$ cat src/rtl/cfg_loader.sv
// Serial configuration loader: shifts a captured LEN-bit word out MSB first on
// cfg/cfg_clk, then raises pal_en once the downstream chain holds the full word.
module cfg_loader #(
  parameter int LEN  = 8,
  parameter int HALF = 1
) (
  input  logic           clk,
  input  logic           res_n,
  input  logic           start,
  input  logic [LEN-1:0] data,
  input  logic           abort,
  output logic           cfg_clk,
  output logic           cfg,
  output logic           pal_en,
  output logic           busy,
  output logic           done,
  output logic [1:0]     dbg_state
);

  localparam int CW = $clog2(LEN + 1);
  localparam int HW = (HALF > 1) ? $clog2(HALF) : 1;

  typedef enum logic [1:0] {
    IDLE     = 2'd0,
    SHIFT_LO = 2'd1,
    SHIFT_HI = 2'd2,
    LOADED   = 2'd3
  } state_t;

  state_t         r_state, w_state_nx;
  logic [HW-1:0]  r_half_cnt, w_half_cnt_nx;
  logic [CW-1:0]  r_bit_cnt, w_bit_cnt_nx;
  logic [LEN-1:0] r_shadow, w_shadow_nx;
  logic           r_cfg_clk, w_cfg_clk_nx;
  logic           r_cfg, w_cfg_nx;
  logic           r_pal_en, w_pal_en_nx;
  logic           r_busy, w_busy_nx;
  logic           r_done, w_done_nx;

  logic           w_half_end;
  logic           w_bits_left;
  logic [LEN-1:0] w_shadow_shl;

  assign w_half_end   = (r_half_cnt == HW'(HALF - 1));
  // r_bit_cnt counts cfg_clk rises already issued, so it never exceeds LEN
  assign w_bits_left  = (r_bit_cnt < CW'(LEN));
  assign w_shadow_shl = r_shadow << 1;

  always_comb begin
    w_state_nx    = r_state;
    w_half_cnt_nx = r_half_cnt;
    w_bit_cnt_nx  = r_bit_cnt;
    w_shadow_nx   = r_shadow;
    w_cfg_clk_nx  = r_cfg_clk;
    w_cfg_nx      = r_cfg;
    w_pal_en_nx   = r_pal_en;
    w_busy_nx     = r_busy;
    w_done_nx     = 1'b0;
    case (r_state)
      IDLE, LOADED: begin
        if (start) begin
          w_state_nx    = SHIFT_LO;
          w_shadow_nx   = data;
          w_bit_cnt_nx  = '0;
          w_half_cnt_nx = '0;
          w_cfg_clk_nx  = 1'b0;
          w_cfg_nx      = data[LEN-1];
          w_pal_en_nx   = 1'b0;
          w_busy_nx     = 1'b1;
        end
      end
      SHIFT_LO: begin
        if (abort) begin
          w_state_nx    = IDLE;
          w_half_cnt_nx = '0;
          w_bit_cnt_nx  = '0;
          w_cfg_clk_nx  = 1'b0;
          w_cfg_nx      = 1'b0;
          w_pal_en_nx   = 1'b0;
          w_busy_nx     = 1'b0;
        end else if (w_half_end) begin
          w_state_nx    = SHIFT_HI;
          w_half_cnt_nx = '0;
          w_bit_cnt_nx  = r_bit_cnt + 1'b1;
          w_cfg_clk_nx  = 1'b1;
        end else begin
          w_half_cnt_nx = r_half_cnt + 1'b1;
        end
      end
      SHIFT_HI: begin
        // abort wins over the final exit, so a cancelled load never pulses done
        if (abort) begin
          w_state_nx    = IDLE;
          w_half_cnt_nx = '0;
          w_bit_cnt_nx  = '0;
          w_cfg_clk_nx  = 1'b0;
          w_cfg_nx      = 1'b0;
          w_pal_en_nx   = 1'b0;
          w_busy_nx     = 1'b0;
        end else if (w_half_end) begin
          w_half_cnt_nx = '0;
          w_cfg_clk_nx  = 1'b0;
          if (w_bits_left) begin
            w_state_nx  = SHIFT_LO;
            w_shadow_nx = w_shadow_shl;
            w_cfg_nx    = w_shadow_shl[LEN-1];
          end else begin
            w_state_nx  = LOADED;
            w_cfg_nx    = 1'b0;
            w_pal_en_nx = 1'b1;
            w_busy_nx   = 1'b0;
            w_done_nx   = 1'b1;
          end
        end else begin
          w_half_cnt_nx = r_half_cnt + 1'b1;
        end
      end
      default: begin
        w_state_nx = IDLE;
      end
    endcase
  end

  always_ff @(posedge clk or negedge res_n) begin
    if (!res_n) begin
      r_state    <= IDLE;
      r_half_cnt <= '0;
      r_bit_cnt  <= '0;
      r_shadow   <= '0;
      r_cfg_clk  <= 1'b0;
      r_cfg      <= 1'b0;
      r_pal_en   <= 1'b0;
      r_busy     <= 1'b0;
      r_done     <= 1'b0;
    end else begin
      r_state    <= w_state_nx;
      r_half_cnt <= w_half_cnt_nx;
      r_bit_cnt  <= w_bit_cnt_nx;
      r_shadow   <= w_shadow_nx;
      r_cfg_clk  <= w_cfg_clk_nx;
      r_cfg      <= w_cfg_nx;
      r_pal_en   <= w_pal_en_nx;
      r_busy     <= w_busy_nx;
      r_done     <= w_done_nx;
    end
  end

  assign cfg_clk   = r_cfg_clk;
  assign cfg       = r_cfg;
  assign pal_en    = r_pal_en;
  assign busy      = r_busy;
  assign done      = r_done;
  assign dbg_state = r_state;

endmodule
$ cat config.mk
export PLATFORM = asap7
export DESIGN_NAME = cfg_loader
export DESIGN_NICKNAME = d
export VERILOG_FILES = /design/src/rtl/cfg_loader.sv
export SDC_FILE = /design/constraint.sdc
export NUM_CORES = 1
export LEC_CHECK = 0
export BUFFER_PORTS_ARGS = -buffer_cell BUFx4_ASAP7_75t_R
export CORE_UTILIZATION = 50
export CORNER = TC
export DETAILED_ROUTE_END_ITERATION = 8
export GPL_TIMING_DRIVEN = 1
export PLACE_DENSITY = 0.79
export SYNTH_ARGS = -nofsm -noshare
export SYNTH_HDL_FRONTEND = slang
export SYNTH_SLANG_ARGS = --single-unit
$ cat constraint.sdc
# times in ps, capacitances in fF
create_clock -name clk -period 570 [get_ports clk]
set_input_delay 114 -clock clk [delete_from_list [all_inputs] [get_ports clk]]
set_output_delay 114 -clock clk [all_outputs]
set_load 2 [all_outputs]
After elaboration in Yosys (flattened, before gate mapping) --
Index checks and enable logic that the tools add are counted.
Storage, ports and cells: bits in registers 19, input port bits 12, output and inout bits 7, logic and storage cells 78
Operators by class: $add $sub $neg 2, $lt $le $gt $ge 1, equal/unequal tests 12, multiplexer cells 45, reductions and logical operators 9
Operator list (number):
- 7-bit two-way mux | 4
- 1-bit two-way mux | 23
- 4-bit two-way mux | 4
- 7-bit case mux with 2 select lines | 1
- 2-bit two-way mux | 6
- 2-bit != test, second input constant | 6
- 1-bit case mux with 3 select lines | 4
- 4-bit case mux with 3 select lines | 1
- 3-bit != test, second input constant | 3
- 3-bit AND reduction | 3
- 2-bit case mux with 3 select lines | 1
- 5-bit AND reduction | 1
- 4-bit by 1-bit adder with 4-bit output, second input constant | 1
- 2-bit == test, second input constant | 2
- 4-bit less-than comparator, second input constant | 1
- 4-bit AND reduction | 1
- 2-bit OR reduction | 2
- 2-bit by 1-bit == test with 1-bit output, second input constant | 1
- 2-bit zero test | 1
- 1-bit case mux with 2 select lines | 1
- 2-bit nonzero test | 1
- 1-bit adder, second input constant | 1

Logic depth before layout (Yosys ltp) --
Gate-level depths: netlist of run 1.
depth in word-level cells 5, gate-level depth with buffers 6, mapped depth without buffers 4

Worst setup path before layout of run 1 --
OpenSTA, ideal clock, no wires.
path kind input to register, start point input abort, end point register r_shadow[1], library setup time 27.6 ps, arrival 219.3 ps, slack 323.1 ps, stages on the path 5, cells stage by stage NOR2x1 AO22x2 AO21x1 BUFx6f AOI22x1
Between the ends: cells in the longest elaborated chain, start to end 2
RTL lines:
- start, declared | RTL line 11 | input logic abort,
- 2-bit != test (no line)
- 5-bit AND reduction (no line)
- end signal, assigned | RTL line 139 | r_shadow <= w_shadow_nx;
- end, declared | RTL line 33 | logic [LEN-1:0] r_shadow, w_shadow_nx;
Every way passes these cells. A chain may end at the register's enable or synchronous reset.

Worst setup path in the final report of run 1 --
start point register r_state[0] (netlist: dbg_state[0]), end point output dbg_state[0]
RTL lines:
- start, declared | RTL line 30 | state_t r_state, w_state_nx;
- start signal, assigned | RTL line 136 | r_state <= w_state_nx;
- end, declared | RTL line 17 | output logic [1:0] dbg_state
No word-level cell between the ends.

==> out/summary.md, run 1 <==
• finished, final reports clean — result of the run
• flip-flop to flip-flop — Hold WC Path Type
• 268 µm — wire length reported by the detailed router
• 0 — number of diodes
• 20.5% — synth-to-layout area growth
• 52.8% — Starting Density
• 165 — number of fill cells in the layout
• dbg_state[1] — worst r2r src
• 0 — remaining antenna violation count after routing
• 0 — final number of max-transition violations
• 456 ps — required time at the worst-slack endpoint
• DFFASRHQNx1_ASAP7_75t_R — ys flop type
• 0 — Resized Gates After CTS
• done — CTS tree
• 43.0% — Seq/Total Area, Yosys
• 62.3% — fraction of the cycle the final worst path needs
• 4 — depth of the worst register-to-register path
• 1 — count of cells along the worst hold path
• 99 µm — routed length on M2
• 466 µm — first-pass GRT wire length
• pal_en — hold path endpoint
• 31 ps — clock-pin slew of the registers on the worst-case setup and hold paths
• 18 — Num Clock Sinks
• 121 ps — stage delay of the slowest cell on the critical path
• 19 — number of ports placed on the die boundary
• BUFx2_ASAP7_75t_R — Root Driver
• 0 — DRC
• 55.9% — worst slew margin relative to its limit
• 3.43 ps — post-route clock skew
• DFFASRHQNx1_ASAP7_75t_R — cell type of the slowest stage on the worst timing path
• 3 — number of buffers created by CTS
• 214 µm — Detail Placement HPWL
• 30 — number of unique standard cell types used by synthesis
• 3 — iteration count of the initial detailed-routing pass
• 108 — Post-Synthesis Cells
• 1 — htree depth
• 134 µm — M3 WL
• 5740 µV — peak supply drop
• 7.28 µm² — footprint of the multi-input gates
• 45 ps — clock latency of the later-clocked register in the worst-skew pair
• r_shadow[6] — capture point of the worst reg-to-reg path
• 355 ps — shortest period the worst path allows
• 154 — total number of nets in the final design
• 1 — number of synthesis warnings
• 6.22% — overall track demand over capacity in global routing
• 0 — Max-cap violations
• 1016 — vias in the first global route
• 2 — number of buffers on the longest clock path
• 15.9 µm² — combined area of all synthesized cells
• 241 ps — worst endpoint data arrival time
• 12.8 nW — leakage power of the design
• flip-flops — Crit path max-delay family
• INVx3, BUFx4 — critical path cell sequence
• 0.147 µm² — Avg Cell Area, Syn
• 16 — maximum fanout along the worst path
• 31 — initial detailed-routing violation count
• 0.476 — gp weighted congestion
• no — unrepaired setup endpoints after global routing
• 0 — # hold bufs at CTS
• primary output — kind of capture point of the worst setup path
• 0 — Finish-stage setup viols
• 100% — share of flip-flops with an asynchronous set or reset after synthesis
• 43.0% — share of the synthesized area in the top cell type
• flip-flop — kind of start point of the critical path
• 58.2 µm² — die area
• 7.63 µm — Die Span Y
• 141 ps — transition time of the tightest slew-check pin
• 0 — total gr overflow
• M5 — highest signal layer in the routed design
• 7.63 µm — Die Wd
• 18 — number of storage elements in the synthesis netlist
• 1.48 µm — WL per Instance
• 18 — number of buffer cells added on primary ports
• 267 ps — worst reg2reg setup slack
• 30.0 µm² — floorplan core area
• 20 — row cnt
• flip-flop to primary output — Crit Path Category
• 2 — Critical path buffers and inverters
• 33.3% — share of cells above drive strength 1
• 19 — maximum number of pins on one net before global-route repair
• 1047 — via count
• 10000 nW/µm² — power density over cell area
• DFFASRHQNx1_ASAP7_75t_R — Synth area leader
• 2810 MHz — maximum operating frequency
• pal_en — startpoint of the most critical hold path
• 5.78 — via count normalized by instance count
• 0.191 mW — total power consumption of the routed design
• 0 ps — total negative slack
• DFFASRHQNx1_ASAP7_75t_R 43%, OAI21x1_ASAP7_75t_R 7.4%, OA21x2_ASAP7_75t_R 5.8% — top cells by area in the synthesized netlist
• 0 — total setup buffers inserted after CTS
• 6.82 µm² — footprint of the flip-flops and latches
• 20 µm — routed wl M4
• 0 — count of endpoints failing hold in the final timing report
## cells in the mapped netlist, types with 2 or more instances
library cell and number:
AND2x2_ASAP7_75t_R 8, AND3x1_ASAP7_75t_R 2, AO21x1_ASAP7_75t_R 5, AOI21x1_ASAP7_75t_R 2
AOI22x1_ASAP7_75t_R 6, BUFx6f_ASAP7_75t_R 3, DFFASRHQNx1_ASAP7_75t_R 18, INVx1_ASAP7_75t_R 14
NAND2x1_ASAP7_75t_R 6, NOR2x1_ASAP7_75t_R 2, OA21x2_ASAP7_75t_R 9, OAI21x1_ASAP7_75t_R 10
OAI22x1_ASAP7_75t_R 2, OR3x1_ASAP7_75t_R 5
## power breakdown
part / switching, mW / total, mW / leakage, nW / internal [mW]
combinational: 0.0470 / 0.0955 / 9.33 / 0.0485
sequential: 0.0190 / 0.0730 / 3.02 / 0.0540
clock: 0.0114 / 0.0227 / 0.443 / 0.0113
total: 0.0774 / 0.191 / 12.8 / 0.114
## worst reg2reg max path, delay by kind of cell, from the launching register on
kind	cells	stage delay, ps
AO/OA/AOI/OAI	3	113
flip-flops	1	120
AND/OR/NAND/NOR	1	50
## final cells by class
class,count,area share [%]
clock buffer,4,2.06
tap,40,6.10
inverter,16,4.35
multi-input combinational,67,38.1
sequential,18,35.7
tie,18,4.12
timing repair buffer,18,9.61
## worst max path at each step
stage	from	to	slack, ps	cells past startpoint
floorplan	abort	r_shadow[1]	323	5
global placement	dbg_state[0]	dbg_state[0]	273	2
detailed placement	dbg_state[1]	r_shadow[4]	269	4
CTS	dbg_state[0]	dbg_state[0]	215	2
global route	dbg_state[0]	dbg_state[0]	205	2
finish	dbg_state[0]	dbg_state[0]	215	2
## kinds of logic (layout without fill, tap and decap cells)
kind of cell	after synthesis	after routing	synth area share [%]
compound gates	39	39	29.1
xor+xnor	2	2	2.11
buf+inv	22	38	10.8
flops	18	18	43.0
other cells	1	18	0.276
simple gates	26	26	14.6
## cells in the final DEF, fill, tap and decap left out
master,synthesis,layout
INVx1_ASAP7_75t_R,14,14
AO32x1_ASAP7_75t_R,1,1
AND2x2_ASAP7_75t_R,8,8
BUFx4_ASAP7_75t_R,0,18
AND4x1_ASAP7_75t_R,1,1
XNOR2x2_ASAP7_75t_R,1,1
INVx8_ASAP7_75t_R,1,1
OA21x2_ASAP7_75t_R,9,9
NOR2x1_ASAP7_75t_R,2,2
TIEHIx1_ASAP7_75t_R,1,18
DFFASRHQNx1_ASAP7_75t_R,18,18
AO221x1_ASAP7_75t_R,1,1
INVx3_ASAP7_75t_R,1,1
OA222x2_ASAP7_75t_R,1,1
NAND2x1_ASAP7_75t_R,6,6
AO21x1_ASAP7_75t_R,5,5
AND3x1_ASAP7_75t_R,2,2
OR2x4_ASAP7_75t_R,1,1
OR3x1_ASAP7_75t_R,5,5
BUFx8_ASAP7_75t_R,0,1
OAI22x1_ASAP7_75t_R,2,2
OR2x2_ASAP7_75t_R,1,1
AO22x2_ASAP7_75t_R,1,1
OAI21x1_ASAP7_75t_R,10,10
AOI22x1_ASAP7_75t_R,6,6
BUFx2_ASAP7_75t_R,1,3
XNOR2x1_ASAP7_75t_R,1,1
AOI21x1_ASAP7_75t_R,2,2
OA211x2_ASAP7_75t_R,1,1
## through the flow
stage / worst slack [ps] / hold slack [ps] / utilization [%] / cell area (µm²) / instances
CTS: 215 / 56.1 / 63.6 / 19.1 / 181
detailed placement: 269 / 57.8 / 62.3 / 18.7 / 177
global route: 205 / 57.9 / 63.6 / 19.1 / 181
finish: 215 / 56.3 / 63.6 / 19.1 / 181
floorplan: 323 / 54.7 / - / 16.6 / 125
global placement: 273 / 56.8 / 62.3 / 18.7 / 177
## metal layers
layer,track usage (%),vias up
M1,-,412
M2,14.0,572
M3,11.9,49
M4,2.12,14
M5,2.60,0
M6,0,0
M7,0,-
## sequential cells by signal, indices dropped and copies added, names as in the netlist
name,flops
cfg_clk,1
busy,1
dbg_state,2
cfg,1
done,1
r_shadow,7
pal_en,1
r_bit_cnt,4
(Power assumes the default switching activity.)
==> inputs of run 2 (changes only) <==
--- a/config.mk
+++ b/config.mk
@@ -5,12 +5,13 @@
 export SDC_FILE = /design/constraint.sdc
 export NUM_CORES = 1
 export LEC_CHECK = 0
+export ABC_AREA = 1
 export BUFFER_PORTS_ARGS = -buffer_cell BUFx4_ASAP7_75t_R
 export CORE_UTILIZATION = 50
 export CORNER = TC
 export DETAILED_ROUTE_END_ITERATION = 8
 export GPL_TIMING_DRIVEN = 1
-export PLACE_DENSITY = 0.79
+export PLACE_DENSITY = 0.82
 export SYNTH_ARGS = -nofsm -noshare
 export SYNTH_HDL_FRONTEND = slang
 export SYNTH_SLANG_ARGS = --single-unit
==> constraint.sdc (replaced) <==
# times in ps, capacitances in fF
create_clock -name clk -period 320 [get_ports clk]
set_input_delay 64 -clock clk [delete_from_list [all_inputs] [get_ports clk]]
set_output_delay 64 -clock clk [all_outputs]
set_load 2 [all_outputs]
==> out/summary.md, run 2 <==
• finished, final reports clean — result of the run
• 24.5% — synth-to-layout area growth
• 35.5% — fraction of power consumed by sequential logic, -2.7 points
• 8730 µV — peak supply drop, +52%
• 0 — total gr overflow, unchanged
• r_shadow — Biggest register
• 13.3 nW — leakage power of the design, +4.3%
• 7 — flip-flop count of the largest register after layout, unchanged
• 0 — count of endpoints failing hold in the final timing report, unchanged
• 5.50 — via count normalized by instance count, -4.9%
• 1078 — via count, +3.0%
• 1 — number of synthesis warnings, unchanged
• no — unrepaired setup endpoints after global routing
• 256 ps — required time at the worst-slack endpoint, -200 ps
• OAI21x1_ASAP7_75t_R — leading cell type by number of instances after synthesis
• 30.6 µm² — floorplan core area, +1.9%
• 16.6 ps — worst hold slack across all endpoints, -39.7 ps
• DFFASRHQNx1_ASAP7_75t_R — Synth area leader
• 2 — iteration count of the initial detailed-routing pass, -1
• 16.4 µm² — combined area of all synthesized cells, +3.3%
• DFFASRHQNx1_ASAP7_75t_R — ys flop type
• 2 — number of buffers on the longest clock path, unchanged
• 0 ps — total negative slack, unchanged
• 0.139 µm² — Avg Cell Area, Syn, -5.4%
• flip-flop to primary output — Crit Path Category
• 0 — DRC, unchanged
• 100% — share of flip-flops with an asynchronous set or reset after synthesis, unchanged
• 0 — remaining antenna violation count after routing, unchanged
• 22.4% — share of cells above drive strength 1, -11 points
• 1 — htree depth, unchanged
• 0 — Max-cap violations, unchanged
• DFFASRHQNx1_ASAP7_75t_R 42%, OAI21x1_ASAP7_75t_R 17%, NOR2x1_ASAP7_75t_R 9.6% — top cells by area in the synthesized netlist
• 479 µm — first-pass GRT wire length, +2.8%
• 0.158 mW — switching power, +100%
• 7.73 µm — Die Wd, +1.2%
• 1.38 µm — WL per Instance, -7.0%
• done — CTS tree
• 27 — initial detailed-routing violation count, -13%
• 41.6% — Seq/Total Area, Yosys, -1.4 points
• 0 — total setup buffers inserted after CTS, unchanged
• 165 — number of fill cells in the layout, unchanged
• 53.5% — Starting Density, +0.71 points
• 18 — number of buffer cells added on primary ports, unchanged
• 33 ps — clock-pin slew of the registers on the worst-case setup and hold paths, +3 ps
• 6.28% — overall track demand over capacity in global routing, +0.060 points
• 139 µm — M3 WL, +3.7%
• 18 — number of storage elements in the synthesis netlist, unchanged
• 19 — number of ports placed on the die boundary, unchanged
• 0 — # hold bufs at CTS, unchanged
• 278 ps — shortest period the worst path allows
• 118 — Post-Synthesis Cells, +9.3%
• 19 — maximum number of pins on one net before global-route repair, unchanged
• 4.00 ps — post-route clock skew, +0.572 ps
• 3600 MHz — maximum operating frequency
• 84.9 ps — transition time of the tightest slew-check pin, -56.3 ps
• 0 — number of diodes, unchanged
• 73.5% — worst slew margin relative to its limit, +18 points
• 214 ps — worst endpoint data arrival time, -27 ps
• OAI21x1_ASAP7_75t_R — commonest non-fill, non-tap cell in the layout
• 3 — number of buffers created by CTS, unchanged
• BUFx2_ASAP7_75t_R — Root Driver
• 222 µm — Detail Placement HPWL, +3.8%
• 169 — total number of nets in the final design, +9.7%
• 0.490 — gp weighted congestion, +2.9%
• 41.6% — share of the synthesized area in the top cell type, -1.4 points
• 52.4% — part of the power in combinational logic, +2.5 points
• flip-flop — kind of start point of the critical path
• 0 — Resized Gates After CTS, unchanged
• 16700 nW/µm² — power density over cell area, +67%
• 86.8% — fraction of the cycle the final worst path needs
• 22 — number of unique standard cell types used by synthesis, -27%
• 10 — maximum fanout along the worst path, -6
• 46 ps — clock latency of the later-clocked register in the worst-skew pair, about the same
• 59.7 µm² — die area, +2.5%
• 0 — final number of max-transition violations, unchanged
• 0.183 mW — internal power summed over all cells, +60%
• 7.73 µm — Die Span Y, +1.2%
• 270 µm — wire length reported by the detailed router, +0.75%
• 12.2% — Clock Power Share, +0.3 points
• primary output — kind of capture point of the worst setup path
• 24 µm — routed wl M4, +20%
• 0 — Finish-stage setup viols, unchanged
• 20 — row cnt, unchanged
• 91 µm — routed length on M2, -8.1%
• input pin to asynchronous set/reset pin — Hold WC Path Type
• 46.4% — Sw Ratio, +6.0 points
• 18 — Num Clock Sinks, unchanged
• 1091 — vias in the first global route, +7.4%
• 24 x OAI21x1_ASAP7_75t_R, 18 x DFFASRHQNx1_ASAP7_75t_R, 18 x INVx1_ASAP7_75t_R, 18 x NOR2x1_ASAP7_75t_R, 11 x NAND2x1_ASAP7_75t_R — Post-synth top cells
-- run 2: changes by cell type after synthesis, moves of 4 or more --
cell / delta
AND2x2_ASAP7_75t_R: -5
AOI22x1_ASAP7_75t_R: -6
NAND2x1_ASAP7_75t_R: +5
OA21x2_ASAP7_75t_R: -9
AO21x1_ASAP7_75t_R: -4
OAI21x1_ASAP7_75t_R: +14
NOR2x1_ASAP7_75t_R: +16
INVx1_ASAP7_75t_R: +4
-- run 2: power groups by stage --
stage          clock network, mW  registers [mW]  logic [mW]
6_report                  0.0415           0.121       0.179
5_1_grt                   0.0445           0.123       0.189
4_1_cts                   0.0420           0.121       0.180
3_5_place_dp                   0           0.123       0.179
3_3_place_gp                   0           0.122       0.176
2_1_floorplan                  0           0.115       0.156
-- run 2: cells by family (layout without fill, tap and decap cells) --
logic type	after synthesis	count (layout)	synth area share (%)
AOI/OAI and AO/OA	30	30	21.2
xor gates and xnor gates	3	3	3.02
buffers and inverters	23	44	7.74
DFF	18	18	41.6
other	1	18	0.267
and+or+nand+nor	43	43	26.2
-- run 2: critical path: stages (launching register included) --
cell                     delay (ps)
DFFASRHQNx1_ASAP7_75t_R          93
INVx3_ASAP7_75t_R                37
BUFx4_ASAP7_75t_R                37
-- run 2: layer usage --
metal	global-route usage, %	share of wire [%]
M2	13.5	34
M7	0	0
M4	1.82	8.9
M5	2.65	5.2
M3	12.8	51
M6	0	0
-- run 2: layout make-up --
| class | instances | area [µm²] | share of cell area (%) |
|---|---|---|---|
| Multi-Input combinational cell | 76 | 8.25 | 40.5 |
| Sequential cell | 18 | 6.82 | 33.5 |
| Inverter | 21 | 1.05 | 5.15 |
| Timing Repair Buffer | 19 | 1.92 | 9.44 |
| Tap cell | 40 | 1.17 | 5.72 |
| Clock buffer | 4 | 0.394 | 1.93 |
| Tie cell | 18 | 0.787 | 3.86 |
-- run 2: final timing paths --
path                              startpoint            to  slack [ps]  depth (start not counted)
worst max register to register  dbg_state[1]   r_shadow[4]          48                          7
max in group asynchronous              res_n   r_shadow[1]         284                          1
min in group clk                     data[1]   r_shadow[1]          52                          5
worst min register to register   r_shadow[1]   r_shadow[1]          60                          1
worst max-delay path            dbg_state[0]  dbg_state[0]          42                          2
worst min-delay path                   res_n           cfg          17                          1
-- run 2: metrics by stage --
step / area (µm²) / setup slack (ps) / std cells / power (mW) / util [%]
floorplan: 17.1 / 77.3 / 135 / 0.271 / -
global placement: 20.0 / 60.2 / 192 / 0.299 / 65.3
detailed placement: 20.0 / 51.8 / 192 / 0.302 / 65.3
CTS: 20.4 / 42.0 / 196 / 0.343 / 66.6
global route: 20.4 / 32.5 / 196 / 0.356 / 66.6
finish: 20.4 / 42.1 / 196 / 0.341 / 66.6
